The PDK used here is ASAP7 with modified .lib files: the timing, capacitance and power values were changed, while the .lef, .gds and wire RC files are unchanged. All results below are for the modified .lib, and differ from what the original PDK gives.

File: config.mk
export PLATFORM = asap7
export DESIGN_NAME = fb_port_arbiter
export DESIGN_NICKNAME = d
export VERILOG_FILES = /design/src/rtl/fb_port_arbiter.sv
export SDC_FILE = /design/constraint.sdc
export NUM_CORES = 1
export LEC_CHECK = 0
export BC_NLDM_LIB_FILES = /design/modified/asap7sc7p5t_AO_RVT_FF_nldm_211120.lib /design/modified/asap7sc7p5t_INVBUF_RVT_FF_nldm_220122.lib /design/modified/asap7sc7p5t_OA_RVT_FF_nldm_211120.lib /design/modified/asap7sc7p5t_SIMPLE_RVT_FF_nldm_211120.lib /design/modified/asap7sc7p5t_SEQ_RVT_FF_nldm_220123.lib
export BUFFER_PORTS_ARGS = -buffer_cell BUFx4_ASAP7_75t_R
export CORE_MARGIN = 3
export CORE_UTILIZATION = 64
export CORNER = BC
export CTS_CLUSTER_SIZE = 14
export DETAILED_ROUTE_END_ITERATION = 16
export GPL_ROUTABILITY_DRIVEN = 0
export PLACE_DENSITY_LB_ADDON = 0.1
export SLEW_MARGIN = 30
export SYNTH_ARGS = -nofsm -noshare
export SYNTH_HDL_FRONTEND = slang
export SYNTH_SLANG_ARGS = --single-unit
File: constraint.sdc
# times in ps, capacitances in fF
create_clock -name clock_in -period 880 [get_ports clock_in]
set_input_delay 44 -clock clock_in [delete_from_list [all_inputs] [get_ports clock_in]]
set_output_delay 44 -clock clock_in [all_outputs]
set_load 0.5 [all_outputs]
File: src/rtl/fb_port_arbiter.sv
`default_nettype none
// ============================================================================
//  Module      : fb_port_arbiter
//  Description : Shares the single port of the 8-bit frame-buffer RAM between
//                the display scan reader and the DVI capture writer. Reads
//                take the port every cycle they are requested. Writes wait in
//                a small FIFO and drain into idle cycles. A clear sequencer
//                can blank the whole buffer, using slots left by both.
//  Revision    : 1.0 - initial release
// ============================================================================
module fb_port_arbiter #(
  parameter logic [14:0] FB_SIZE    = 15'd19200,
  parameter int          WBUF_DEPTH = 4,
  parameter logic [7:0]  CLEAR_VAL  = 8'h00
) (
  input  logic        clock_in,
  input  logic        reset_n,
  // display read side
  input  logic        rd_req,
  input  logic [14:0] rd_addr,
  output logic [7:0]  rd_data,
  output logic        rd_valid,
  // capture write side
  input  logic        wr_valid,
  input  logic [14:0] wr_addr,
  input  logic [7:0]  wr_data,
  output logic        wr_ready,
  // clear control and status
  input  logic        clr_start,
  output logic        clr_busy,
  output logic        wr_oob,
  // RAM port
  output logic [14:0] ram_addr,
  output logic [7:0]  ram_wdata,
  output logic        ram_we,
  input  logic [7:0]  ram_rdata
);

  // --------------------------------------------------------------------------
  // Local constants
  // --------------------------------------------------------------------------
  localparam int          AW          = (WBUF_DEPTH > 1) ? $clog2(WBUF_DEPTH) : 1;
  localparam logic [AW:0] C_DEPTH     = (AW+1)'(WBUF_DEPTH);
  localparam logic [AW:0] C_CNT_ONE   = (AW+1)'(1);
  localparam logic [AW:0] C_CNT_ZERO  = '0;
  localparam logic [AW-1:0] C_PTR_ONE = AW'(1);
  localparam logic [14:0] C_LAST_ADDR = FB_SIZE - 15'd1;

  // Sequencer states
  localparam logic [1:0] S_IDLE  = 2'd0;
  localparam logic [1:0] S_CLEAR = 2'd1;
  localparam logic [1:0] S_DONE  = 2'd2;

  // --------------------------------------------------------------------------
  // State
  // --------------------------------------------------------------------------
  logic [1:0]    state_q,     state_d;
  logic [14:0]   clr_cnt_q,   clr_cnt_d;

  logic [AW-1:0] wptr_q,      wptr_d;
  logic [AW-1:0] rptr_q,      rptr_d;
  logic [AW:0]   count_q,     count_d;
  logic [14:0]   buf_addr_q [WBUF_DEPTH];
  logic [7:0]    buf_data_q [WBUF_DEPTH];

  logic [14:0]   ram_addr_q,  ram_addr_d;
  logic [7:0]    ram_wdata_q, ram_wdata_d;
  logic          ram_we_q,    ram_we_d;
  logic          wr_oob_q,    wr_oob_d;

  // Read pipeline: stage 1 marks "address presented to RAM", stage 2 marks
  // "RAM data now on ram_rdata".
  logic          rd_s1_q;
  logic          rd_valid_q;

  // --------------------------------------------------------------------------
  // Combinational status and grants
  // --------------------------------------------------------------------------
  logic          buf_empty;
  logic          buf_full;
  logic          push;
  logic          pop;
  logic          gnt_rd;
  logic          gnt_buf;
  logic          gnt_clr;
  logic [14:0]   head_addr;
  logic [7:0]    head_data;
  logic          head_in_range;

  assign buf_empty     = (count_q == C_CNT_ZERO);
  assign buf_full      = (count_q == C_DEPTH);
  assign wr_ready      = !buf_full && (state_q == S_IDLE);
  assign push          = wr_valid && wr_ready;

  // Fixed priority: display read, then buffered write, then clear write.
  assign gnt_rd        = rd_req;
  assign gnt_buf       = !rd_req && !buf_empty;
  assign gnt_clr       = !rd_req && buf_empty && (state_q == S_CLEAR);
  assign pop           = gnt_buf;

  assign head_addr     = buf_addr_q[rptr_q];
  assign head_data     = buf_data_q[rptr_q];
  assign head_in_range = (head_addr < FB_SIZE);

  // --------------------------------------------------------------------------
  // Outputs
  // --------------------------------------------------------------------------
  assign ram_addr  = ram_addr_q;
  assign ram_wdata = ram_wdata_q;
  assign ram_we    = ram_we_q;
  assign rd_valid  = rd_valid_q;
  assign rd_data   = ram_rdata;
  assign wr_oob    = wr_oob_q;
  // DONE deliberately reports not-busy for its single cycle.
  assign clr_busy  = (state_q == S_CLEAR);

  // --------------------------------------------------------------------------
  // Write buffer bookkeeping: pointers and occupancy.
  // Push while full cannot happen because wr_ready is low when full.
  // --------------------------------------------------------------------------
  // Next-state for FIFO pointers and occupancy count
  always_comb begin
    wptr_d  = wptr_q;
    rptr_d  = rptr_q;
    count_d = count_q;
    if (push) begin
      wptr_d = wptr_q + C_PTR_ONE;
    end
    if (pop) begin
      rptr_d = rptr_q + C_PTR_ONE;
    end
    unique case ({push, pop})
      2'b10:   count_d = count_q + C_CNT_ONE;
      2'b01:   count_d = count_q - C_CNT_ONE;
      default: count_d = count_q;
    endcase
  end

  // FIFO storage; contents need no reset because occupancy gates every read
  always_ff @(posedge clock_in) begin
    if (push) begin
      buf_addr_q[wptr_q] <= wr_addr;
      buf_data_q[wptr_q] <= wr_data;
    end
  end

  // --------------------------------------------------------------------------
  // RAM port driver. Address and write data hold when nobody is granted, so
  // an idle cycle simply re-reads the last address with the write disabled.
  // --------------------------------------------------------------------------
  // Next-state for registered RAM port and the sticky out-of-range flag
  always_comb begin
    ram_addr_d  = ram_addr_q;
    ram_wdata_d = ram_wdata_q;
    ram_we_d    = 1'b0;
    wr_oob_d    = wr_oob_q;
    if (gnt_rd) begin
      ram_addr_d = rd_addr;
    end else if (gnt_buf) begin
      if (head_in_range) begin
        ram_addr_d  = head_addr;
        ram_wdata_d = head_data;
        ram_we_d    = 1'b1;
      end else begin
        // Entry is dropped; the slot is consumed but the RAM is untouched.
        wr_oob_d = 1'b1;
      end
    end else if (gnt_clr) begin
      ram_addr_d  = clr_cnt_q;
      ram_wdata_d = CLEAR_VAL;
      ram_we_d    = 1'b1;
    end
  end

  // --------------------------------------------------------------------------
  // Clear sequencer. The counter only advances on a granted clear write and
  // stops at the last valid address, so every byte is written exactly once.
  // --------------------------------------------------------------------------
  // Next-state for the clear sequencer and its address counter
  always_comb begin
    state_d   = state_q;
    clr_cnt_d = clr_cnt_q;
    unique case (state_q)
      S_IDLE: begin
        if (clr_start) begin
          state_d   = S_CLEAR;
          clr_cnt_d = 15'd0;
        end
      end
      S_CLEAR: begin
        if (gnt_clr) begin
          if (clr_cnt_q == C_LAST_ADDR) begin
            state_d = S_DONE;
          end else begin
            clr_cnt_d = clr_cnt_q + 15'd1;
          end
        end
      end
      S_DONE: begin
        state_d = S_IDLE;
      end
      default: begin
        state_d = S_IDLE;
      end
    endcase
  end

  // --------------------------------------------------------------------------
  // Registers with asynchronous active-low reset. A reset mid-clear abandons
  // the sequence and any buffered writes.
  // --------------------------------------------------------------------------
  // Control, pointer and RAM-port registers
  always_ff @(posedge clock_in or negedge reset_n) begin
    if (!reset_n) begin
      state_q     <= S_IDLE;
      clr_cnt_q   <= 15'd0;
      wptr_q      <= '0;
      rptr_q      <= '0;
      count_q     <= '0;
      ram_addr_q  <= 15'd0;
      ram_wdata_q <= 8'h00;
      ram_we_q    <= 1'b0;
      wr_oob_q    <= 1'b0;
      rd_s1_q     <= 1'b0;
      rd_valid_q  <= 1'b0;
    end else begin
      state_q     <= state_d;
      clr_cnt_q   <= clr_cnt_d;
      wptr_q      <= wptr_d;
      rptr_q      <= rptr_d;
      count_q     <= count_d;
      ram_addr_q  <= ram_addr_d;
      ram_wdata_q <= ram_wdata_d;
      ram_we_q    <= ram_we_d;
      wr_oob_q    <= wr_oob_d;
      rd_s1_q     <= gnt_rd;
      rd_valid_q  <= rd_s1_q;
    end
  end

endmodule
`default_nettype wire

File: asap7_excerpts/config.mk
# Some lines of asap7/config.mk
# A value set with ?= is a default, which the design's own settings replace.
export DONT_USE_CELLS          = *x1p*_ASAP7* *xp*_ASAP7*
export DONT_USE_CELLS          += SDF* ICG*
export IO_PLACER_H             ?= M4
export IO_PLACER_V             ?= M5
export MIN_ROUTING_LAYER       ?= M2
export MIN_CLK_ROUTING_LAYER   ?= M4
export MAX_ROUTING_LAYER       ?= M7
File: asap7_excerpts/tech.lef
# Some lines of asap7/lef/asap7_tech_1x_201209.lef
LAYER M2
  TYPE ROUTING ;
  DIRECTION HORIZONTAL ;
  WIDTH 0.018 ;
  PITCH 0.045 0.036 ;
END M2
LAYER M3
  TYPE ROUTING ;
  DIRECTION VERTICAL ;
  PITCH 0.036 ;
  WIDTH 0.018 ;
END M3
LAYER M4
  TYPE ROUTING ;
  DIRECTION HORIZONTAL ;
  PITCH 0.048 ;
  WIDTH 0.024 ;
END M4
LAYER M5
  TYPE ROUTING ;
  DIRECTION VERTICAL ;
  PITCH 0.048 ;
  WIDTH 0.024 ;
END M5
LAYER M6
  TYPE ROUTING ;
  DIRECTION HORIZONTAL ;
  PITCH 0.064 ;
  WIDTH 0.032 ;
END M6
LAYER M7
  TYPE ROUTING ;
  DIRECTION VERTICAL ;
  PITCH 0.064 ;
  WIDTH 0.032 ;
  TYPE ROUTING ;
  DIRECTION VERTICAL ;
END M7
# Some lines of asap7/lef/asap7sc7p5t_28_R_1x_220121a.lef
SITE asap7sc7p5t
  CLASS CORE ;
  SIZE 0.054 BY 0.270 ;
END asap7sc7p5t
File: asap7_excerpts/setRC.tcl
# Some lines of asap7/setRC.tcl
# kohm/um and fF/um, for estimates until the routed wires are extracted.
set_layer_rc -layer M2 -resistance 4.62311E-02 -capacitance 1.84542E-01
set_layer_rc -layer M3 -resistance 3.63251E-02 -capacitance 1.53955E-01
set_layer_rc -layer M4 -resistance 2.03083E-02 -capacitance 1.89434E-01
set_layer_rc -layer M5 -resistance 1.93005E-02 -capacitance 1.71593E-01
set_layer_rc -layer M6 -resistance 1.18619E-02 -capacitance 1.76146E-01
set_layer_rc -layer M7 -resistance 1.25311E-02 -capacitance 1.47030E-01
set_wire_rc -signal -resistance 3.23151E-02 -capacitance 1.73323E-01
set_wire_rc -clock -resistance 5.13971E-02 -capacitance 1.44549E-01
File: asap7_excerpts/modified/cells.lib
/* modified .lib: these are not the original PDK's values */
/* An excerpt, not the whole library; the values are the modified ones that the flow read. Cells:
   for some kinds of gate, the type with the most total area after synthesis of run 1. Some cells of
   the worst setup path after synthesis of run 1 are included. Delay tables are given for some arcs
   of that path, cut to the rows and columns near its slews and loads. Where several tables fit an
   arc's edges, the slowest sets its delay; tables that set no delay on this path are left out.
   Further tables are examples, with their first few index points only. Units and nominal
   conditions, the same in each file, are given once. Other cells, attributes and tables are
   omitted. */
/* /design/modified/asap7sc7p5t_AO_RVT_FF_nldm_211120.lib (modified) */
library (asap7sc7p5t_AO_RVT_FF_nldm_211120) {
  delay_model : table_lookup;
  capacitive_load_unit (1,ff);
  leakage_power_unit : "1pW";
  time_unit : "1ps";
  voltage_unit : "1V";
  input_threshold_pct_fall : 50;
  input_threshold_pct_rise : 50;
  nom_voltage : 0.77;
  output_threshold_pct_fall : 50;
  output_threshold_pct_rise : 50;
  slew_lower_threshold_pct_fall : 10;
  slew_lower_threshold_pct_rise : 10;
  slew_upper_threshold_pct_fall : 90;
  slew_upper_threshold_pct_rise : 90;
  lu_table_template (delay_template_7x7_x1) {
    variable_1 : input_net_transition;
    variable_2 : total_output_net_capacitance;
  }
  power_lut_template (power_template_7x7_x1) {
    variable_1 : input_transition_time;
    variable_2 : total_output_net_capacitance;
  }
  cell (AO21x1_ASAP7_75t_R) {
    area : 0.08748;
    leakage_power () {
      value : 149.267;
    }
    pin (Y) {
      direction : output;
      function : "(A1 * A2) + (B)";
      max_capacitance : 46.08;
      timing () {
        related_pin : "A1";
        timing_sense : positive_unate;
        timing_type : combinational;
        cell_rise (delay_template_7x7_x1) {
          index_1 ("5, 10");
          index_2 ("0.72, 1.44");
          values ( \
            "14.3974, 17.0535", \
            "15.4226, 18.0829" \
          );
        }
      }
      internal_power () {
        related_pin : "B";
        when : "(!A1 * !A2)";
        rise_power (power_template_7x7_x1) {
          index_1 ("5, 10, 20");
          index_2 ("0.72, 1.44, 2.88");
          values ( \
            "0.132037, 0.138248, 0.143635", \
            "0.125697, 0.130808, 0.136384", \
            "0.121985, 0.126618, 0.132506" \
          );
        }
      }
    }
    pin (A1) {
      direction : input;
      capacitance : 0.564207;
      rise_capacitance : 0.564207;
      fall_capacitance : 0.556553;
    }
    pin (A2) {
      direction : input;
      capacitance : 0.577097;
      rise_capacitance : 0.577097;
      fall_capacitance : 0.576941;
    }
    pin (B) {
      direction : input;
      capacitance : 0.577361;
      rise_capacitance : 0.570404;
      fall_capacitance : 0.577361;
    }
  }
}
/* /design/modified/asap7sc7p5t_INVBUF_RVT_FF_nldm_220122.lib (modified) */
library (asap7sc7p5t_INVBUF_RVT_FF_nldm_211120) {
  lu_table_template (delay_template_7x7_x1) {
    variable_1 : input_net_transition;
    variable_2 : total_output_net_capacitance;
  }
  cell (BUFx2_ASAP7_75t_R) {
    area : 0.0729;
    leakage_power () {
      value : 150.473;
    }
    pin (Y) {
      direction : output;
      function : "A";
      max_capacitance : 92.16;
      timing () {
        related_pin : "A";
        timing_sense : positive_unate;
        timing_type : combinational;
        cell_rise (delay_template_7x7_x1) {
          index_1 ("5, 10, 20");
          index_2 ("2.88, 5.76");
          values ( \
            "16.8118, 21.3641", \
            "18.5169, 23.0719", \
            "21.5342, 26.0777" \
          );
        }
      }
    }
    pin (A) {
      direction : input;
      capacitance : 0.55396;
      rise_capacitance : 0.55396;
      fall_capacitance : 0.553638;
    }
  }
  cell (INVx1_ASAP7_75t_R) {
    area : 0.04374;
    leakage_power () {
      value : 41.7487;
    }
    pin (Y) {
      direction : output;
      function : "!A";
      max_capacitance : 46.08;
      timing () {
        related_pin : "A";
        timing_sense : negative_unate;
        timing_type : combinational;
        cell_rise (delay_template_7x7_x1) {
          index_1 ("5, 10");
          index_2 ("0.72, 1.44, 2.88");
          values ( \
            "7.1558, 9.8767, 15.2047", \
            "9.19217, 12.1936, 17.4976" \
          );
        }
      }
    }
    pin (A) {
      direction : input;
      capacitance : 0.765762;
      rise_capacitance : 0.765719;
      fall_capacitance : 0.765762;
    }
  }
}
/* /design/modified/asap7sc7p5t_OA_RVT_FF_nldm_211120.lib (modified) */
library (asap7sc7p5t_OA_RVT_FF_nldm_211120) {
  lu_table_template (delay_template_7x7_x1) {
    variable_1 : input_net_transition;
    variable_2 : total_output_net_capacitance;
  }
  cell (OA21x2_ASAP7_75t_R) {
    area : 0.10206;
    leakage_power () {
      value : 155.095;
    }
    pin (Y) {
      direction : output;
      function : "(A1 * B) + (A2 * B)";
      max_capacitance : 92.16;
      timing () {
        related_pin : "B";
        timing_sense : positive_unate;
        timing_type : combinational;
        when : "(A1 * !A2)";
        cell_rise (delay_template_7x7_x1) {
          index_1 ("20, 40");
          index_2 ("1.44, 2.88, 5.76");
          values ( \
            "20.0675, 22.7659, 27.4114", \
            "23.0158, 25.7846, 30.4993" \
          );
        }
      }
    }
    pin (A1) {
      direction : input;
      capacitance : 0.636908;
      rise_capacitance : 0.628424;
      fall_capacitance : 0.636908;
    }
    pin (A2) {
      direction : input;
      capacitance : 0.667945;
      rise_capacitance : 0.667945;
      fall_capacitance : 0.667874;
    }
    pin (B) {
      direction : input;
      capacitance : 0.655411;
      rise_capacitance : 0.655411;
      fall_capacitance : 0.64813;
    }
  }
}
/* /design/modified/asap7sc7p5t_SIMPLE_RVT_FF_nldm_211120.lib (modified) */
library (asap7sc7p5t_SIMPLE_RVT_FF_nldm_250407) {
  lu_table_template (delay_template_7x7) {
    variable_1 : input_net_transition;
    variable_2 : total_output_net_capacitance;
  }
  power_lut_template (power_template_7x7) {
    variable_1 : input_transition_time;
    variable_2 : total_output_net_capacitance;
  }
  cell (AND2x2_ASAP7_75t_R) {
    area : 0.08748;
    cell_leakage_power : 164.501;
    leakage_power () {
      value : 164.501;
    }
    pin (Y) {
      direction : output;
      function : "(A * B)";
      max_capacitance : 92.16;
      timing () {
        related_pin : "B";
        timing_sense : positive_unate;
        timing_type : combinational;
        cell_rise (delay_template_7x7) {
          index_1 ("10, 20");
          index_2 ("5.76, 11.52, 23.04");
          values ( \
            "22.3826, 30.149, 45.1764", \
            "25.0147, 32.7702, 47.796" \
          );
        }
      }
    }
    pin (A) {
      direction : input;
      capacitance : 0.565527;
      rise_capacitance : 0.565527;
      fall_capacitance : 0.554236;
    }
    pin (B) {
      direction : input;
      capacitance : 0.577011;
      rise_capacitance : 0.576139;
      fall_capacitance : 0.577011;
    }
  }
  cell (NAND2x1_ASAP7_75t_R) {
    area : 0.08748;
    cell_leakage_power : 89.0878;
    leakage_power () {
      value : 89.0878;
    }
    pin (Y) {
      direction : output;
      function : "(!A) + (!B)";
      max_capacitance : 46.08;
      timing () {
        related_pin : "B";
        timing_sense : negative_unate;
        timing_type : combinational;
        cell_fall (delay_template_7x7) {
          index_1 ("20, 40");
          index_2 ("1.44, 2.88");
          values ( \
            "17.3281, 24.0534", \
            "21.3635, 30.2595" \
          );
        }
      }
    }
    pin (A) {
      direction : input;
      capacitance : 1.18688;
      rise_capacitance : 1.18688;
      fall_capacitance : 1.14984;
    }
    pin (B) {
      direction : input;
      capacitance : 1.1886;
      rise_capacitance : 1.18683;
      fall_capacitance : 1.1886;
    }
  }
  cell (NOR2x1_ASAP7_75t_R) {
    area : 0.08748;
    cell_leakage_power : 50.4602;
    leakage_power () {
      value : 50.4602;
    }
    pin (Y) {
      direction : output;
      function : "(!A * !B)";
      max_capacitance : 46.08;
      timing () {
        related_pin : "A";
        timing_sense : negative_unate;
        timing_type : combinational;
        cell_rise (delay_template_7x7) {
          index_1 ("5, 10");
          index_2 ("0.72, 1.44, 2.88");
          values ( \
            "9.33562, 11.9348, 17.0185", \
            "11.0125, 13.6947, 18.8038" \
          );
        }
      }
      internal_power () {
        related_pin : "B";
        rise_power (power_template_7x7) {
          index_1 ("5, 10");
          index_2 ("0.72, 1.44");
          values ( \
            "0.530327, 0.542583", \
            "0.516701, 0.526865" \
          );
        }
      }
    }
    pin (A) {
      direction : input;
      capacitance : 0.904235;
      rise_capacitance : 0.873783;
      fall_capacitance : 0.904235;
    }
    pin (B) {
      direction : input;
      capacitance : 0.916478;
      rise_capacitance : 0.916478;
      fall_capacitance : 0.914851;
    }
  }
  cell (OR4x1_ASAP7_75t_R) {
    area : 0.10206;
    cell_leakage_power : 142.043;
    leakage_power () {
      value : 142.043;
    }
    pin (Y) {
      direction : output;
      function : "(A) + (B) + (C) + (D)";
      max_capacitance : 46.08;
      timing () {
        related_pin : "A";
        timing_sense : positive_unate;
        timing_type : combinational;
        cell_rise (delay_template_7x7) {
          index_1 ("5, 10");
          index_2 ("0.72, 1.44, 2.88");
          values ( \
            "11.2774, 13.6059, 17.9728", \
            "12.8887, 15.22, 19.5997" \
          );
        }
      }
    }
    pin (A) {
      direction : input;
      capacitance : 0.538683;
      rise_capacitance : 0.538683;
      fall_capacitance : 0.537412;
    }
    pin (B) {
      direction : input;
      capacitance : 0.503189;
      rise_capacitance : 0.493758;
      fall_capacitance : 0.503189;
    }
    pin (C) {
      direction : input;
      capacitance : 0.502114;
      rise_capacitance : 0.491726;
      fall_capacitance : 0.502114;
    }
    pin (D) {
      direction : input;
      capacitance : 0.516963;
      rise_capacitance : 0.505669;
      fall_capacitance : 0.516963;
    }
  }
  cell (TIEHIx1_ASAP7_75t_R) {
    area : 0.04374;
    cell_leakage_power : 1.27997;
    leakage_power () {
      value : 1.27997;
    }
    pin (H) {
      direction : output;
      function : "1";
    }
  }
  cell (XNOR2x2_ASAP7_75t_R) {
    area : 0.16038;
    cell_leakage_power : 194.5;
    leakage_power () {
      value : 194.5;
    }
    pin (Y) {
      direction : output;
      function : "(A * B) + (!A * !B)";
      max_capacitance : 92.16;
      timing () {
        related_pin : "A";
        timing_sense : non_unate;
        timing_type : combinational;
        cell_rise (delay_template_7x7) {
          index_1 ("5, 10");
          index_2 ("1.44, 2.88");
          values ( \
            "21.15, 23.4628", \
            "22.3285, 24.6468" \
          );
        }
      }
    }
    pin (A) {
      direction : input;
      capacitance : 1.08224;
      rise_capacitance : 1.07583;
      fall_capacitance : 1.08224;
    }
    pin (B) {
      direction : input;
      capacitance : 1.01434;
      rise_capacitance : 1.01434;
      fall_capacitance : 0.918217;
    }
  }
}
/* /design/modified/asap7sc7p5t_SEQ_RVT_FF_nldm_220123.lib (modified) */
library (asap7sc7p5t_SEQ_RVT_FF_nldm_220123) {
  lu_table_template (delay_template_7x7) {
    variable_1 : input_net_transition;
    variable_2 : total_output_net_capacitance;
  }
  power_lut_template (passive_power_template_7x1) {
    variable_1 : input_transition_time;
  }
  cell (DFFASRHQNx1_ASAP7_75t_R) {
    area : 0.37908;
    pin (QN) {
      direction : output;
      function : "IQN";
      max_capacitance : 46.08;
      timing () {
        related_pin : "CLK";
        timing_sense : non_unate;
        timing_type : rising_edge;
        cell_fall (delay_template_7x7) {
          index_1 ("5, 10");
          index_2 ("1.44, 2.88, 5.76");
          values ( \
            "68.3448, 79.0187, 95.2989", \
            "70.9427, 81.6177, 97.8931" \
          );
        }
      }
    }
    pin (CLK) {
      direction : input;
      capacitance : 0.417616;
      rise_capacitance : 0.417616;
      fall_capacitance : 0.417455;
    }
    pin (D) {
      direction : input;
      capacitance : 0.517446;
      rise_capacitance : 0.517446;
      fall_capacitance : 0.515024;
    }
    pin (RESETN) {
      direction : input;
      capacitance : 0.666414;
      rise_capacitance : 0.666414;
      fall_capacitance : 0.664251;
    }
    pin (SETN) {
      direction : input;
      capacitance : 0.966502;
      rise_capacitance : 0.964551;
      fall_capacitance : 0.966502;
    }
    ff (IQN,IQNN) {
      clear : "!SETN";
      clocked_on : "CLK";
      next_state : "!D";
      preset : "!RESETN";
    }
  }
  cell (DFFHQNx1_ASAP7_75t_R) {
    area : 0.2916;
    leakage_power () {
      value : 203.442;
    }
    pin (QN) {
      direction : output;
      function : "IQN";
      max_capacitance : 46.08;
    }
    pin (CLK) {
      direction : input;
      capacitance : 0.433268;
      rise_capacitance : 0.429483;
      fall_capacitance : 0.433268;
      internal_power () {
        when : "(!D * !QN)";
        fall_power (passive_power_template_7x1) {
          index_1 ("5, 10");
          values ( \
            "0.693441, 0.687844" \
          );
        }
      }
    }
    pin (D) {
      direction : input;
      capacitance : 0.51572;
      rise_capacitance : 0.51572;
      fall_capacitance : 0.513982;
    }
    ff (IQN,IQNN) {
      clocked_on : "CLK";
      next_state : "!D";
    }
  }
}
# results with the modified .lib
[After elaboration in Yosys (flattened, before gate mapping)]
Memories as Yosys holds them, arrays and structs flattened.
Cells that the tools add are included.
Cells by class
  add/sub/neg operators: 5
  multiply operators: 0
  div/mod/pow operators: 0
  magnitude comparators: 1
  eq/ne operators: 11
  shift-type cells: 0
  mux-type cells: 22
  bitwise operators: 2
  reduce and logical (&&, ||, !) cells: 19
Operators by type and width (number)
  2-to-1 mux 15 bit: 7
  one-hot mux 15 bit (2 select lines): 1
  2-to-1 mux 8 bit: 3
  adder 15 x 1 -> 15 bit, second input constant: 1
  equality test 15 bit, second input constant: 1
  less-than comparator 15 bit, second input constant: 1
  AND reduction 3 bit: 3
  2-to-1 mux 1 bit: 6
  2-to-1 mux 2 bit: 3
  != test 2 x 1 -> 1 bit, second input constant: 3
  one-hot mux 3 bit (2 select lines): 1
  nonzero test 2 bit: 3
  logical AND 1 bit: 5
  adder 2 x 1 -> 2 bit, second input constant: 2
  equality test 2 x 1 -> 1 bit, second input constant: 2
  != test 2 bit, second input constant: 2
  one-hot mux 2 bit (2 select lines): 1
  AND reduction 4 bit: 1
  adder 3 x 1 -> 3 bit, second input constant: 1
  equality test 3 bit, second input constant: 1
  zero test 1 bit: 3
  zero test 3 bit: 1
  != test 3 x 2 -> 1 bit, second input constant: 1
  nonzero test 3 bit: 1
  other kinds (5): 6
Storage, ports and cells
  register bits after elaboration: 51
  bits in latches: 0
  bits in writable memories: 92
  memory bits (read-only): 0
  input port bits: 51
  output and inout bits: 36
  word-level logic and storage cells: 73
  memories kept: 2
Memories
  buf_addr_q: depth 4, width 15, read ports 1, clocked after Yosys merged registers in 0, wr ports 1, line 63  | logic [14:0] buf_addr_q [WBUF_DEPTH];
  buf_data_q: depth 4, width 8, read ports 1, clocked after Yosys merged registers in 0, wr ports 1, line 64  | logic [7:0] buf_data_q [WBUF_DEPTH];

[Longest topological paths before layout]
Gate-level depths: netlist of run 1.
  depth after elaboration: 6
  gate-level depth with buffers: 10
  mapped depth without buffers: 6

[Worst setup path after synthesis of run 1]
No wires, ideal clock.
  kind: flip-flop to flip-flop
  from: register count_q[1]
  to: memory buf_data_q[1][6]
  setup time: 25.5 ps
  data arrival time: 288.8 ps
  data required time: 854.5 ps
  setup slack: 565.8 ps
  cell stages (with the launch flop): 9
  path buffers: 2
  period minus slack after synthesis: 314.2 ps
  cell sequence: DFFASRHQNx1 > NAND2x1 > OA211x2 > BUFx2 > AND2x2 > NAND2x1 > BUFx2 > NAND2x1 > OA21x2
On the way
  longest elaborated chain between the ends: 6
Ends and longest elaborated chain
  start, declared: line 62  | logic [AW:0] count_q, count_d;
  start signal, assigned: line 231  | count_q <= count_d;
  equality test 3 bit: line 91  | assign buf_full = (count_q == C_DEPTH);
  zero test 1 bit: line 92  | assign wr_ready = !buf_full && (state_q == S_IDLE);
  logical AND 1 bit: line 92
  logical AND 1 bit: line 93  | assign push = wr_valid && wr_ready;
  2-to-1 mux 1 bit: line 141  | if (push) begin
  2-to-1 mux 1 bit (implied by the code): line 143  | buf_data_q[wptr_q] <= wr_data;
  end, declared: line 64
Every way passes these cells.

[Worst setup path after layout of run 1]
  from: register rptr_q[1]
  to: register ram_addr_q[11], in the netlist ram_addr[11]
On the way
  longest elaborated chain between the ends: 4
  elaborated cells on any way between the ends: 7
  those cells by class: order compare: 1; eq/ne: 1; mux: 3; reduce/logical: 1; memory: 1
Ends and longest elaborated chain
  start, declared: line 61  | logic [AW-1:0] rptr_q, rptr_d;
  start signal, assigned: line 230  | rptr_q <= rptr_d;
  memory (4 x 15 bit) *
  less-than comparator 15 bit / 2-to-1 mux 15 bit (equally long branches): line 103, 160
  != test 3 x 2 -> 1 bit (no source line) / 2-to-1 mux 15 bit (equally long branches)
  AND reduction 2 bit (no source line) / 2-to-1 mux 15 bit (equally long branches)
  end signal, assigned: line 232  | ram_addr_q <= ram_addr_d;
  end, declared: line 66  | logic [14:0] ram_addr_q, ram_addr_d;
Mark *: on every way between the ends. The rest lies on a longest branch, timed or not. The select of a mux whose other input is x is not followed.
A chain may end at the register's enable or synchronous reset.

[Use of the excerpt's cells after synthesis of run 1]
Instances and area
  DFFHQNx1: number 92, area of all instances 26.827 sq um
  DFFASRHQNx1: number 51, area of all instances 19.333 sq um
  AO21x1: number 115, area of all instances 10.060 sq um
  NOR2x1: number 78, area of all instances 6.823 sq um
  OA21x2: number 56, area of all instances 5.715 sq um
  NAND2x1: number 62, area of all instances 5.424 sq um
  BUFx2: number 55, area of all instances 4.010 sq um
  INVx1: number 89, area of all instances 3.893 sq um
  AND2x2: number 20, area of all instances 1.750 sq um
  OR4x1: number 16, area of all instances 1.633 sq um
  XNOR2x2: number 7, area of all instances 1.123 sq um
  TIEHIx1: number 1, area of all instances 0.044 sq um
  types not in the excerpt (21): number 145, area of all instances 17.102 sq um
  all cells: number 787, area of all instances 103.737 sq um

[Cell delays on the worst setup path before layout of run 1]
No wires, ideal clock.
Start of the path
  kind: flip-flop to flip-flop
  launch clock arrival: 0.0 ps
Arcs
  DFFASRHQNx1: pins CLK to QN, edge in and out rise to fall, input slew 0.0 ps, fanout 6, output load 4.65 fF, arc delay 86.4 ps, output arrival 86.4 ps
  NAND2x1: pins B to Y, edge in and out fall to rise, input slew 59.5 ps, fanout 3, output load 1.70 fF, arc delay 36.9 ps, output arrival 123.3 ps
  OA211x2: pins A2 to Y, edge in and out rise to rise, input slew 42.5 ps, fanout 1, output load 0.55 fF, arc delay 27.2 ps, output arrival 150.5 ps
  BUFx2: pins A to Y, edge in and out rise to rise, input slew 9.0 ps, fanout 7, output load 4.74 fF, arc delay 21.1 ps, output arrival 171.6 ps
  AND2x2: pins B to Y, edge in and out rise to rise, input slew 18.9 ps, fanout 9, output load 5.78 fF, arc delay 24.8 ps, output arrival 196.4 ps
  NAND2x1: pins B to Y, edge in and out rise to fall, input slew 20.8 ps, fanout 3, output load 1.66 fF, arc delay 18.5 ps, output arrival 214.9 ps
  BUFx2: pins A to Y, edge in and out fall to fall, input slew 24.1 ps, fanout 10, output load 10.32 fF, arc delay 34.1 ps, output arrival 249.0 ps
  NAND2x1: pins B to Y, edge in and out fall to rise, input slew 31.6 ps, fanout 1, output load 0.66 fF, arc delay 20.3 ps, output arrival 269.3 ps
  OA21x2: pins B to Y, edge in and out rise to rise, input slew 28.0 ps, fanout 1, output load 0.52 fF, arc delay 19.5 ps, output arrival 288.8 ps
At the end point
  data arrival time: 288.8 ps
  data required time: 854.5 ps
  setup slack: 565.8 ps

# results with the modified .lib
==> results of run 1 <==
## area by class of cell
class | instances | area, sq um
multi-input combinational | 490 | 48.5
sequential | 143 | 46.2
fill | 807 | 39.0
timing repair buffer | 104 | 9.77
clock buffer | 26 | 4.90
inverter | 90 | 3.95
tap | 92 | 2.68
tie | 51 | 2.23
clock inverter | 6 | 0.437
## flip-flops by register name, summed over array words and instances, names as in the netlist
name        count
buf_addr_q     60
buf_data_q     32
clr_cnt_q      15
ram_addr       15
ram_wdata       8
count_q         3
rptr_q          2
state_q         2
wptr_q          2
ram_we          1
rd_s1_q         1
rd_valid        1
wr_oob          1
## cell usage in the layout, fill, tap and decap left out, drive strengths merged
cell type,count
OR3,13
OA211,42
AND2,20
TIEHI,51
OAI22,9
NOR2,80
AO22,18
AO32,1
BUF,130
NOR3,1
OR5,3
INV,96
NAND2,62
OA22,1
AO211,4
AOI22,1
OA21,56
DFFASRHQN,51
DFFHQN,92
OAI21,9
AO21,115
OR4,16
XNOR2,7
OR2,11
AO221,1
AND5,1
AOI21,5
AND3,14
## through the flow
| stage | power (mW) | setup slack, ps | std cells | cell area (sq um) | utilization, % |
|---|---|---|---|---|---|
| after global routing | 0.947 | 399 | 1002 | 119 | 75.3 |
| final | 0.921 | 414 | 1002 | 119 | 75.3 |
| after detailed placement | 0.691 | 425 | 942 | 111 | 70.6 |
| after CTS | 0.922 | 418 | 1002 | 119 | 75.3 |
| after floorplan | 0.631 | 566 | 837 | 106 | - |
| after global placement | 0.686 | 432 | 942 | 111 | 70.6 |
## power by group through the flow
| stage | Clock [mW] | Combinational, mW | Sequential (mW) |
|---|---|---|---|
| 2_1_floorplan | 0 | 0.338 | 0.293 |
| 3_3_place_gp | 0 | 0.388 | 0.297 |
| 3_5_place_dp | 0 | 0.393 | 0.298 |
| 4_1_cts | 0.234 | 0.396 | 0.291 |
| 5_1_grt | 0.242 | 0.412 | 0.293 |
| 6_report | 0.233 | 0.396 | 0.292 |
## how the worst max path moves through the flow
stage,start,endpoint,cells after the start
2_1_floorplan,count_q[1]$_DFFE_PN0P_,buf_data_q[1][6]$_DFFE_PP_,8
5_1_grt,rptr_q[1]$_DFFE_PN0P_,ram_addr[11]$_DFFE_PN0P_,7
6_report,rptr_q[1]$_DFFE_PN0P_,ram_addr[11]$_DFFE_PN0P_,7
3_5_place_dp,rptr_q[1]$_DFFE_PN0P_,ram_addr[9]$_DFFE_PN0P_,7
4_1_cts,rptr_q[1]$_DFFE_PN0P_,ram_addr[12]$_DFFE_PN0P_,7
3_3_place_gp,rptr_q[1]$_DFFE_PN0P_,ram_addr[8]$_DFFE_PN0P_,7
## per-layer routing
| metal | track usage [%] | vias to the layer above | share of wire (%) |
|---|---|---|---|
| M1 | - | 2800 | - |
| M3 | 15.1 | 412 | 50 |
| M2 | 15.8 | 3866 | 36 |
| M6 | 0 | 0 | 0 |
| M4 | 2.40 | 79 | 11 |
| M7 | 0 | - | 0 |
| M5 | 2.22 | 0 | 3.4 |
## what timing repair did
item                                   CTS  global route
setup buffers                            0             0
hold buffers                            28             0
gates resized for setup                  0             0
endpoints found under the hold margin  145             0
## worst max-delay path, stage by stage, from the launching register on
cell         delay (ps)
DFFASRHQNx1          67
BUFx3                37
INVx1                78
OA211x2              64
OR4x1                39
AO32x1               61
NOR2x2               56
OA21x2               28
## logic make-up (layout without fill, tap and decap cells)
kind of cell | count (synthesis) | after routing | share of synthesized area (%)
and+or+nand+nor | 221 | 221 | 19.2
AOI/OAI and AO/OA | 262 | 262 | 26.5
DFF | 143 | 143 | 44.5
xor gates and xnor gates | 7 | 7 | 1.08
other | 1 | 51 | 0.0422
buffers and inverters | 153 | 226 | 8.74
==> metrics.md, run 1 <==
| Metric | Value |
|---|---|
| Outcome | `complete, no violations` |
| Syn Area/Cell | `roughly 0.13 sq um` |
| Clock sinks | `143` |
| DR WL M3 | `~1100 um` |
| Hold_ws | `4.89 ps` |
| Final period utilization | `52.9%` |
| Clk_skew | `4.43 ps` |
| Predominant post-synthesis flop cell | `DFFHQNx1` |
| Internal | `about 0.63 mW` |
| Fin. max-slew vios | `0` |
| Hold Startpoint | `wr_addr[8]` |
| Finish-stage setup viols | `0` |
| Leakage | `around 110 nW` |
| Worst-margin pin slew | `207 ps` |
| Global route overflow | `0` |
| Diode count | `0` |
| Top post-synthesis cells by count | `AO21x1, DFFHQNx1, INVx1` |
| Drt wl/cell | `2.11 um` |
| WHS Path Cells | `3` |
| Clk pwr share | `25.3%` |
| Post-route minimum period | `466 ps` |
| Worst setup EP type | `flop` |
| Reg2reg path depth | `7` |
| Worst hold endpoint | `buf_addr_q[2][8]$_DFFE_PP_` |
| Routed vias/inst | `7.14` |
| Flop2flop setup slack | `roughly 410 ps` |
| Initial Util | `65.8%` |
| Largest net degree at the start of global routing | `79` |
| Layout area overhead | `14.3%` |
| Vias in the first global route | `6,521` |
| CTS Buffer Depth | `2` |
| Mapped Area | `between 100 and 150 sq um` |
| Vias post-DR | `7,157` |
| Worst path required time | `924 ps` |
| Worst flop-to-flop path endpoint | `ram_addr[11]$_DFFE_PN0P_` |
| Clk root buf | `BUFx4` |
| Flops & latches, synth | `143` |
| Clock Latency Late Sink | `69 ps` |
| Rel. slew slack | `35.3%` |
| Die area | `351 sq um` |
| Die W | `18.7 um` |
| Critical-path maximum fanout | `30` |
| Sequential fraction of design power | `31.7%` |
| Die Y | `18.7 um` |
| CTS buffer count | `17` |
| Top-count cell post-synth | `AO21x1` |
| Ratio of cells with drive above 1 in the final layout | `30.9%` |
| # DRC | `0` |
| Total Routing Usage GR | `7.32%` |
| M4 WL post-DR | `223 um` |
| H-tree depth | `4` |
| Ports | `87` |
| CTS tree | `built` |
| PortBufs | `70` |
| Psw | `between 0.2 and 0.3 mW` |
| Pre-Repair DR Iteration Count | `4` |
| Peak supply drop | `between 0.002 and 0.003 V` |
| Worst reg2reg path startpoint | `rptr_q[1]$_DFFE_PN0P_` |
| Combinational share of power | `a little over two fifths` |
| DR iter-0 viols | `204` |
| Ys async rst share | `35.7%` |
| Global-route wire length before repair | `3300 um` |
| Cell variety after synth | `33` |
| CTS clock-pin slew for the worst setup and hold paths | `13 ps` |
| Final ANT Viol Nets | `0` |
| Post-Route WL | `2120 um` |
| Post-synth top area cell | `DFFHQNx1` |
| Cell row count | `46` |
| Synth Warn # | `1` |
| Net Sw Frac | `31.1%` |
| Power Density | `between 7000 and 8000 mW/mm^2` |
| RSZ-0062 raised after global routing | `false` |
| Synthesized instance count | `787` |
| Worst Path Arrival | `510 ps` |
| Setup TNS | `0 ps` |
| Register area share after synthesis | `44.5%` |
| Crit path launch type | `flop` |
| Hold Vio Cnt, Final | `0` |
| Max Fclk | `2150 MHz` |
| Critical path class | `flop to flop` |
| Worst hold path class | `input port to flop` |
| Post-DP HPWL | `around 1500 um` |
| Share of the synthesized area in the top cell type | `25.9%` |
| MaxCap Viol Count | `0` |
| Wl on M2 | `approximately 760 um` |
| Core footprint | `approximately 160 sq um` |
| Layout Nets | `948` |
| Synth area leaders | `DFFHQNx1, DFFASRHQNx1, AO21x1, NOR2x1, OA21x2` |
Note: power is estimated with default switching activity, not from simulation.
==> inputs of run 2 (changes only) <==
--- a/config.mk
+++ b/config.mk
@@ -8,7 +8,7 @@
 export BC_NLDM_LIB_FILES = /design/modified/asap7sc7p5t_AO_RVT_FF_nldm_211120.lib /design/modified/asap7sc7p5t_INVBUF_RVT_FF_nldm_220122.lib /design/modified/asap7sc7p5t_OA_RVT_FF_nldm_211120.lib /design/modified/asap7sc7p5t_SIMPLE_RVT_FF_nldm_211120.lib /design/modified/asap7sc7p5t_SEQ_RVT_FF_nldm_220123.lib
 export BUFFER_PORTS_ARGS = -buffer_cell BUFx4_ASAP7_75t_R
 export CORE_MARGIN = 3
-export CORE_UTILIZATION = 64
+export CORE_UTILIZATION = 54
 export CORNER = BC
 export CTS_CLUSTER_SIZE = 14
 export DETAILED_ROUTE_END_ITERATION = 16
==> constraint.sdc (replaced) <==
# times in ps, capacitances in fF
create_clock -name clock_in -period 390 [get_ports clock_in]
set_input_delay 19.5 -clock clock_in [delete_from_list [all_inputs] [get_ports clock_in]]
set_output_delay 19.5 -clock clock_in [all_outputs]
set_load 0.5 [all_outputs]
# results with the modified .lib
==> run 2 against run 1 <==
  * Wire length is 8.0% higher
  * Final cell count is 9.3% higher
  * Maximum frequency is 21% higher
  * Die area is 12% higher
  * Clock-buffer cell count is 1 lower
  * Worst setup slack worse by 410 ps
  * Clock power grew to 2.5 times the previous value
  * Sequential share of layout area is 2.2 points lower
  * Cell area is 6.1% higher
  * Worst hold slack worse by 3.4 ps
  * Largest cell class unchanged
==> metrics.md, run 2 (same netlist as run 1, synthesis figures left out) <==
| Metric | Value |
|---|---|
| Drt wl/cell | `2.09 um` |
| Crit-path cells | `BUFx6f -> NAND2x1 -> OA211x2 -> OR4x1 -> AO32x1 -> NOR2x2 -> OA21x2` |
| CP top delay family | `compound AO/OA/AOI/OAI gates` |
| Clock Latency Late Sink | `69 ps` |
| CTS Buffer Depth | `2` |
| Rel. slew slack | `45.7%` |
| Max FFs per register | `60` |
| Power Density | `17,000 mW/mm^2` |
| Post-Route WL | `2290 um` |
| M4 WL post-DR | `243 um` |
| Filler cell count | `about 950` |
| Vias post-DR | `7,602` |
| Post-CTS Setup Inserts | `0` |
| Core footprint | `187 sq um` |
| Final period utilization | `98.8%` |
| DR iter-0 viols | `about 180` |
| DR WL M3 | `1100 um` |
| CTS buffer count | `17` |
| Clk_skew | `5.00 ps` |
| Area occupied by registers | `46.2 sq um` |
| Worst path required time | `434 ps` |
| Hold Vio Cnt, Final | `0` |
| PostCTS Resize Cnt | `0` |
| CTS clock-pin slew for the worst setup and hold paths | `between 10 and 15 ps` |
| Diode count | `0` |
| Crit path launch type | `flop` |
| MaxCap Viol Count | `0` |
| Worst-margin pin slew | `174 ps` |
| Max Fclk | `2600 MHz` |
| Hold_ws | `1.51 ps` |
| Global-route wire length before repair | `3590 um` |
| Fin area | `126 sq um` |
| Ports | `87` |
| Post-DP HPWL | `1610 um` |
| Clk root buf | `BUFx4` |
| Finish-stage setup viols | `0` |
| Worst setup EP type | `flop` |
| Layout Nets | `1,035` |
| Layout area overhead | `21.3%` |
| Final ANT Viol Nets | `0` |
| Ratio of cells with drive above 1 in the final layout | `36.7%` |
| Initial Util | `55.6%` |
| Post-route minimum period | `385 ps` |
| Routed vias/inst | `6.94` |
| # DRC | `0` |
| Outcome | `complete, no violations` |
| Peak supply drop | `0.00592 V` |
| CTS tree | `built` |
| Clock sinks | `between 100 and 150` |
| Critical path class | `flop to flop` |
| RSZ-0062 raised after global routing | `false` |
| Commonest non-fill, non-tap cell in the layout | `AO21x1` |
| Pre-Repair DR Iteration Count | `4` |
| Cell row count | `50` |
| H-tree depth | `4` |
| PortBufs | `70` |
| Biggest register | `buf_addr_q` |
| Die Y | `19.9 um` |
| Die area | `slightly below 400 sq um` |
| Die W | `19.9 um` |
| Top flop regs | `buf_addr_q x60, buf_data_q x32` |
| Largest stage delay, worst path | `between 70 and 80 ps` |
| Total Routing Usage GR | `7.05%` |
| Wl on M2 | `859 um` |
| Area after DPL | `between 100 and 150 sq um` |
| Critical-path maximum fanout | `47` |
| CP max-delay cell | `DFFASRHQNx1` |
| Area occupied by multi-input gates | `about 48 sq um` |
| Largest net degree at the start of global routing | `52` |
| Worst hold path class | `input port to asynchronous set/reset pin` |
| Fin. max-slew vios | `0` |
| Worst Path Arrival | `around 430 ps` |
| Most frequent cells in the layout | `AO21x1, BUFx2, DFFHQNx1, INVx1, NOR2x1` |
| Setup TNS | `0 ps` |
| Global route overflow | `0` |
| Vias in the first global route | `7,041` |
| CP bufs+invs | `1` |
| Leakage | `117 nW` |
run 2: worst paths after layout:
| check | slack (ps) | startpoint | depth (start not counted) | endpoint |
|---|---|---|---|---|
| setup / recovery | 5 | rptr_q[0]$_DFFE_PN0P_ | 7 | ram_addr[1]$_DFFE_PN0P_ |
| hold / removal | 2 | reset_n | 4 | rd_valid$_DFF_PN0_ |
| setup reg to reg | 5 | rptr_q[0]$_DFFE_PN0P_ | 7 | ram_addr[1]$_DFFE_PN0P_ |
| hold reg to reg | 54 | rd_s1_q$_DFF_PN0_ | 1 | rd_valid$_DFF_PN0_ |
| max in group asynchronous | 337 | reset_n | 4 | clr_cnt_q[2]$_DFFE_PN0P_ |
| min in group clock_in | 5 | rd_req | 4 | rd_s1_q$_DFF_PN0_ |
run 2: timing repair:
item                                   in CTS  in global routing
endpoints found under the hold margin     153                  0
hold buffers                              108                  0
setup endpoints to repair                   0                 11
run 2: stage by stage:
stage / worst slack [ps] / util [%] / instances / total power, mW
after floorplan: 75.8 / - / 837 / 1.42
after global placement: 30.7 / 60.1 / 957 / 1.55
after detailed placement: 20.1 / 60.1 / 957 / 1.56
after CTS: 15.1 / 67.5 / 1095 / 2.15
after global routing: 0.382 / 67.5 / 1095 / 2.21
final: 4.69 / 67.5 / 1095 / 2.15
run 2: per-layer routing:
layer | GRT usage, % | part of all wire (%) | vias up
M7 | 0 | 0 | -
M6 | 0.0154 | 0 | 0
M5 | 2.20 | 3.9 | 4
M4 | 2.72 | 11 | 80
M3 | 13.9 | 48 | 451
M2 | 15.4 | 38 | 4095
M1 | - | - | 2972
run 2: where the power goes:
part / total, mW / internal, mW / switching [mW]
sequential: 0.654 / 0.606 / 0.0481
combinational: 0.907 / 0.502 / 0.406
clock: 0.584 / 0.382 / 0.202
run 2: cell type report:
cell class,count,area share [%]
clock buffers,25,4.42
clock inverters,5,0.255
inverters,90,3.14
multi-input cells,490,38.5
flip-flops and latches,143,36.7
well taps,100,2.32
tie cells,51,1.77
repair buffers,191,12.9
run 2: tightest hold or removal path: cells and delay by family:
family / cells / cell delay [ps]
buffers and inverters: 4 / 102
==> inputs of run 3 (changes only) <==
--- a/config.mk
+++ b/config.mk
@@ -7,6 +7,7 @@
 export LEC_CHECK = 0
 export BC_NLDM_LIB_FILES = /design/modified/asap7sc7p5t_AO_RVT_FF_nldm_211120.lib /design/modified/asap7sc7p5t_INVBUF_RVT_FF_nldm_220122.lib /design/modified/asap7sc7p5t_OA_RVT_FF_nldm_211120.lib /design/modified/asap7sc7p5t_SIMPLE_RVT_FF_nldm_211120.lib /design/modified/asap7sc7p5t_SEQ_RVT_FF_nldm_220123.lib
 export BUFFER_PORTS_ARGS = -buffer_cell BUFx4_ASAP7_75t_R
+export CORE_ASPECT_RATIO = 1.1
 export CORE_MARGIN = 3
 export CORE_UTILIZATION = 54
 export CORNER = BC
@@ -14,6 +15,7 @@
 export DETAILED_ROUTE_END_ITERATION = 16
 export GPL_ROUTABILITY_DRIVEN = 0
 export PLACE_DENSITY_LB_ADDON = 0.1
+export RECOVER_POWER = 25
 export SLEW_MARGIN = 30
 export SYNTH_ARGS = -nofsm -noshare
 export SYNTH_HDL_FRONTEND = slang
# results with the modified .lib
==> run 3 against run 2 <==
  * Cell area fell by 0.30%
  * Total power fell by 2.5%
  * Critical path depth did not move
  * Worst setup slack improved by 12 ps
  * Wire length fell by 4.3%
  * Sequential power barely moved
  * Maximum frequency rose by 3.3%
  * Critical path type unchanged
  * Largest cell class unchanged
==> metrics.md, run 3 (same netlist as run 1, synthesis figures left out) <==
| Metric | Value |
|---|---|
| Outcome | `complete, no violations` |
| Ports | `87` |
| # DRC | `0` |
| Worst-margin pin slew | `around 170 ps` |
| CP top delay family | `compound AO/OA/AOI/OAI gates` |
| Vias post-DR | `around 7.4k` |
| Commonest non-fill, non-tap cell in the layout | `AO21x1` |
| Finish-stage setup viols | `0` |
| DR iter-0 viols | `176` |
| Die area | `395 sq um` |
| Largest stage delay, worst path | `76 ps` |
| Top flop regs | `buf_addr_q x60, buf_data_q x32` |
| Worst path required time | `434 ps` |
| Core footprint | `roughly 180 sq um` |
| Largest net degree at the start of global routing | `52` |
| Peak supply drop | `0.00610 V` |
| Initial Util | `between 50 and 60%` |
| CTS buffer count | `17` |
| Ratio of cells with drive above 1 in the final layout | `a little under two fifths` |
| Biggest register | `buf_addr_q` |
| Final ANT Viol Nets | `0` |
| Crit path launch type | `flop` |
| Fin. max-slew vios | `0` |
| Setup TNS | `0 ps` |
| H-tree depth | `4` |
| Clk root buf | `BUFx4` |
| PostCTS Resize Cnt | `0` |
| CP bufs+invs | `1` |
| CTS Buffer Depth | `2` |
| Clock Latency Late Sink | `68 ps` |
| Power Density | `16,700 mW/mm^2` |
| CP max-delay cell | `DFFASRHQNx1` |
| Critical-path maximum fanout | `29` |
| Total Routing Usage GR | `between 6 and 7%` |
| Post-Route WL | `2190 um` |
| PortBufs | `70` |
| Die W | `19.2 um` |
| PnR Total Power | `2.09 mW` |
| Filler cell count | `954` |
| Drt wl/cell | `1.99 um` |
| Layout area overhead | `21.0%` |
| Final period utilization | `95.7%` |
| Max Fclk | `2680 MHz` |
| Clk_skew | `4.21 ps` |
| CTS clock-pin slew for the worst setup and hold paths | `13 ps` |
| Rel. slew slack | `approximately 48%` |
| Post-route minimum period | `373 ps` |
| Post-layout util | `67.8%` |
| Cell row count | `52` |
| Clock sinks | `143` |
| Diode count | `0` |
| Worst Path Arrival | `417 ps` |
| Routed vias/inst | `6.77` |
| Layout Nets | `1,034` |
| Hold Vio Cnt, Final | `0` |
| Die Y | `20.5 um` |
| Leakage | `116 nW` |
| CTS tree | `built` |
| Vias in the first global route | `6,853` |
| Critical path class | `flop to flop` |
| Global route overflow | `0` |
| MaxCap Viol Count | `0` |
| Max FFs per register | `60` |
| Post-DP HPWL | `1580 um` |
| Worst hold path class | `input port to asynchronous set/reset pin` |
| Global-route wire length before repair | `3430 um` |
| Pre-Repair DR Iteration Count | `4` |
| Post-CTS Setup Inserts | `0` |
| Crit-path cells | `BUFx6f -> NAND2x1 -> OA211x2 -> OR4x1 -> AO32x1 -> NOR2x2 -> OA21x2` |
| Most frequent cells in the layout | `AO21x1, BUFx2, DFFHQNx1, INVx1, NOR2x1` |
| RSZ-0062 raised after global routing | `false` |
| Worst setup EP type | `flop` |
## run 3: cell types whose count changed in the layout (fill, tap and decap cells not counted), sizes merged
cell | previous run | this run
BUF | 216 | 213
INV | 95 | 99
## run 3: timing repair
| action | 4_1_cts | 5_1_grt |
|---|---|---|
| endpoints found under the hold margin | 153 | 0 |
| hold buffers | 107 | 0 |
| endpoints found under the setup margin | 0 | 0 |
## run 3: final timing paths
path / from / end / slack [ps] / cells after the start
max: rptr_q[0]$_DFFE_PN0P_ / ram_addr[3]$_DFFE_PN0P_ / 17 / 7
min: reset_n / clr_cnt_q[10]$_DFFE_PN0P_ / 2 / 4
max reg2reg: rptr_q[0]$_DFFE_PN0P_ / ram_addr[3]$_DFFE_PN0P_ / 17 / 7
min reg2reg: rd_s1_q$_DFF_PN0_ / rd_valid$_DFF_PN0_ / 54 / 1
max in group asynchronous: reset_n / ram_wdata[3]$_DFFE_PN0P_ / 340 / 4
min in group clock_in: clr_start / state_q[0]$_DFFE_PN0P_ / 3 / 5
## run 3: tightest hold or removal path, delay by kind of cell
kind	cells	cell delay (ps)
buf+inv	4	103
## run 3: stage by stage
stage                     cells  instance area (sq um)  setup WS (ps)  hold slack (ps)
final                      1100                    126           17.0             1.78
after global routing       1100                    126           7.50            0.704
after CTS                  1100                    126           19.8            0.557
after detailed placement    961                    112           24.3             21.3
after global placement      961                    112           30.7             22.7
after floorplan             837                    106           75.8            -9.07
## run 3: where the power goes
| group | internal (mW) | total, mW | switching [mW] |
|---|---|---|---|
| Combinational | 0.499 | 0.903 | 0.403 |
| Clock | 0.329 | 0.536 | 0.206 |
| Sequential | 0.606 | 0.654 | 0.0482 |
| Total | 1.43 | 2.09 | 0.658 |
## run 3: final cells by class
cell class                 count  area, sq um  area share (%)
multi-input combinational    490         48.5            38.6
sequential                   143         46.2            36.8
timing repair buffer         190         16.2            12.9
clock buffer                  23         4.78            3.81
tie                           51         2.23            1.78
inverter                      90         3.95            3.15
tap                          104         3.03            2.42
clock inverter                 9        0.656           0.523
## run 3: per-layer routing
metal | GRT usage [%] | vias to the layer above | routed length (um)
M7 | 0 | - | 0
M6 | 0.0463 | 0 | 1
M5 | 1.95 | 6 | 76
M4 | 2.24 | 63 | 210
M3 | 13.0 | 399 | 1060
M2 | 15.0 | 4004 | 839
M1 | - | 2972 | -
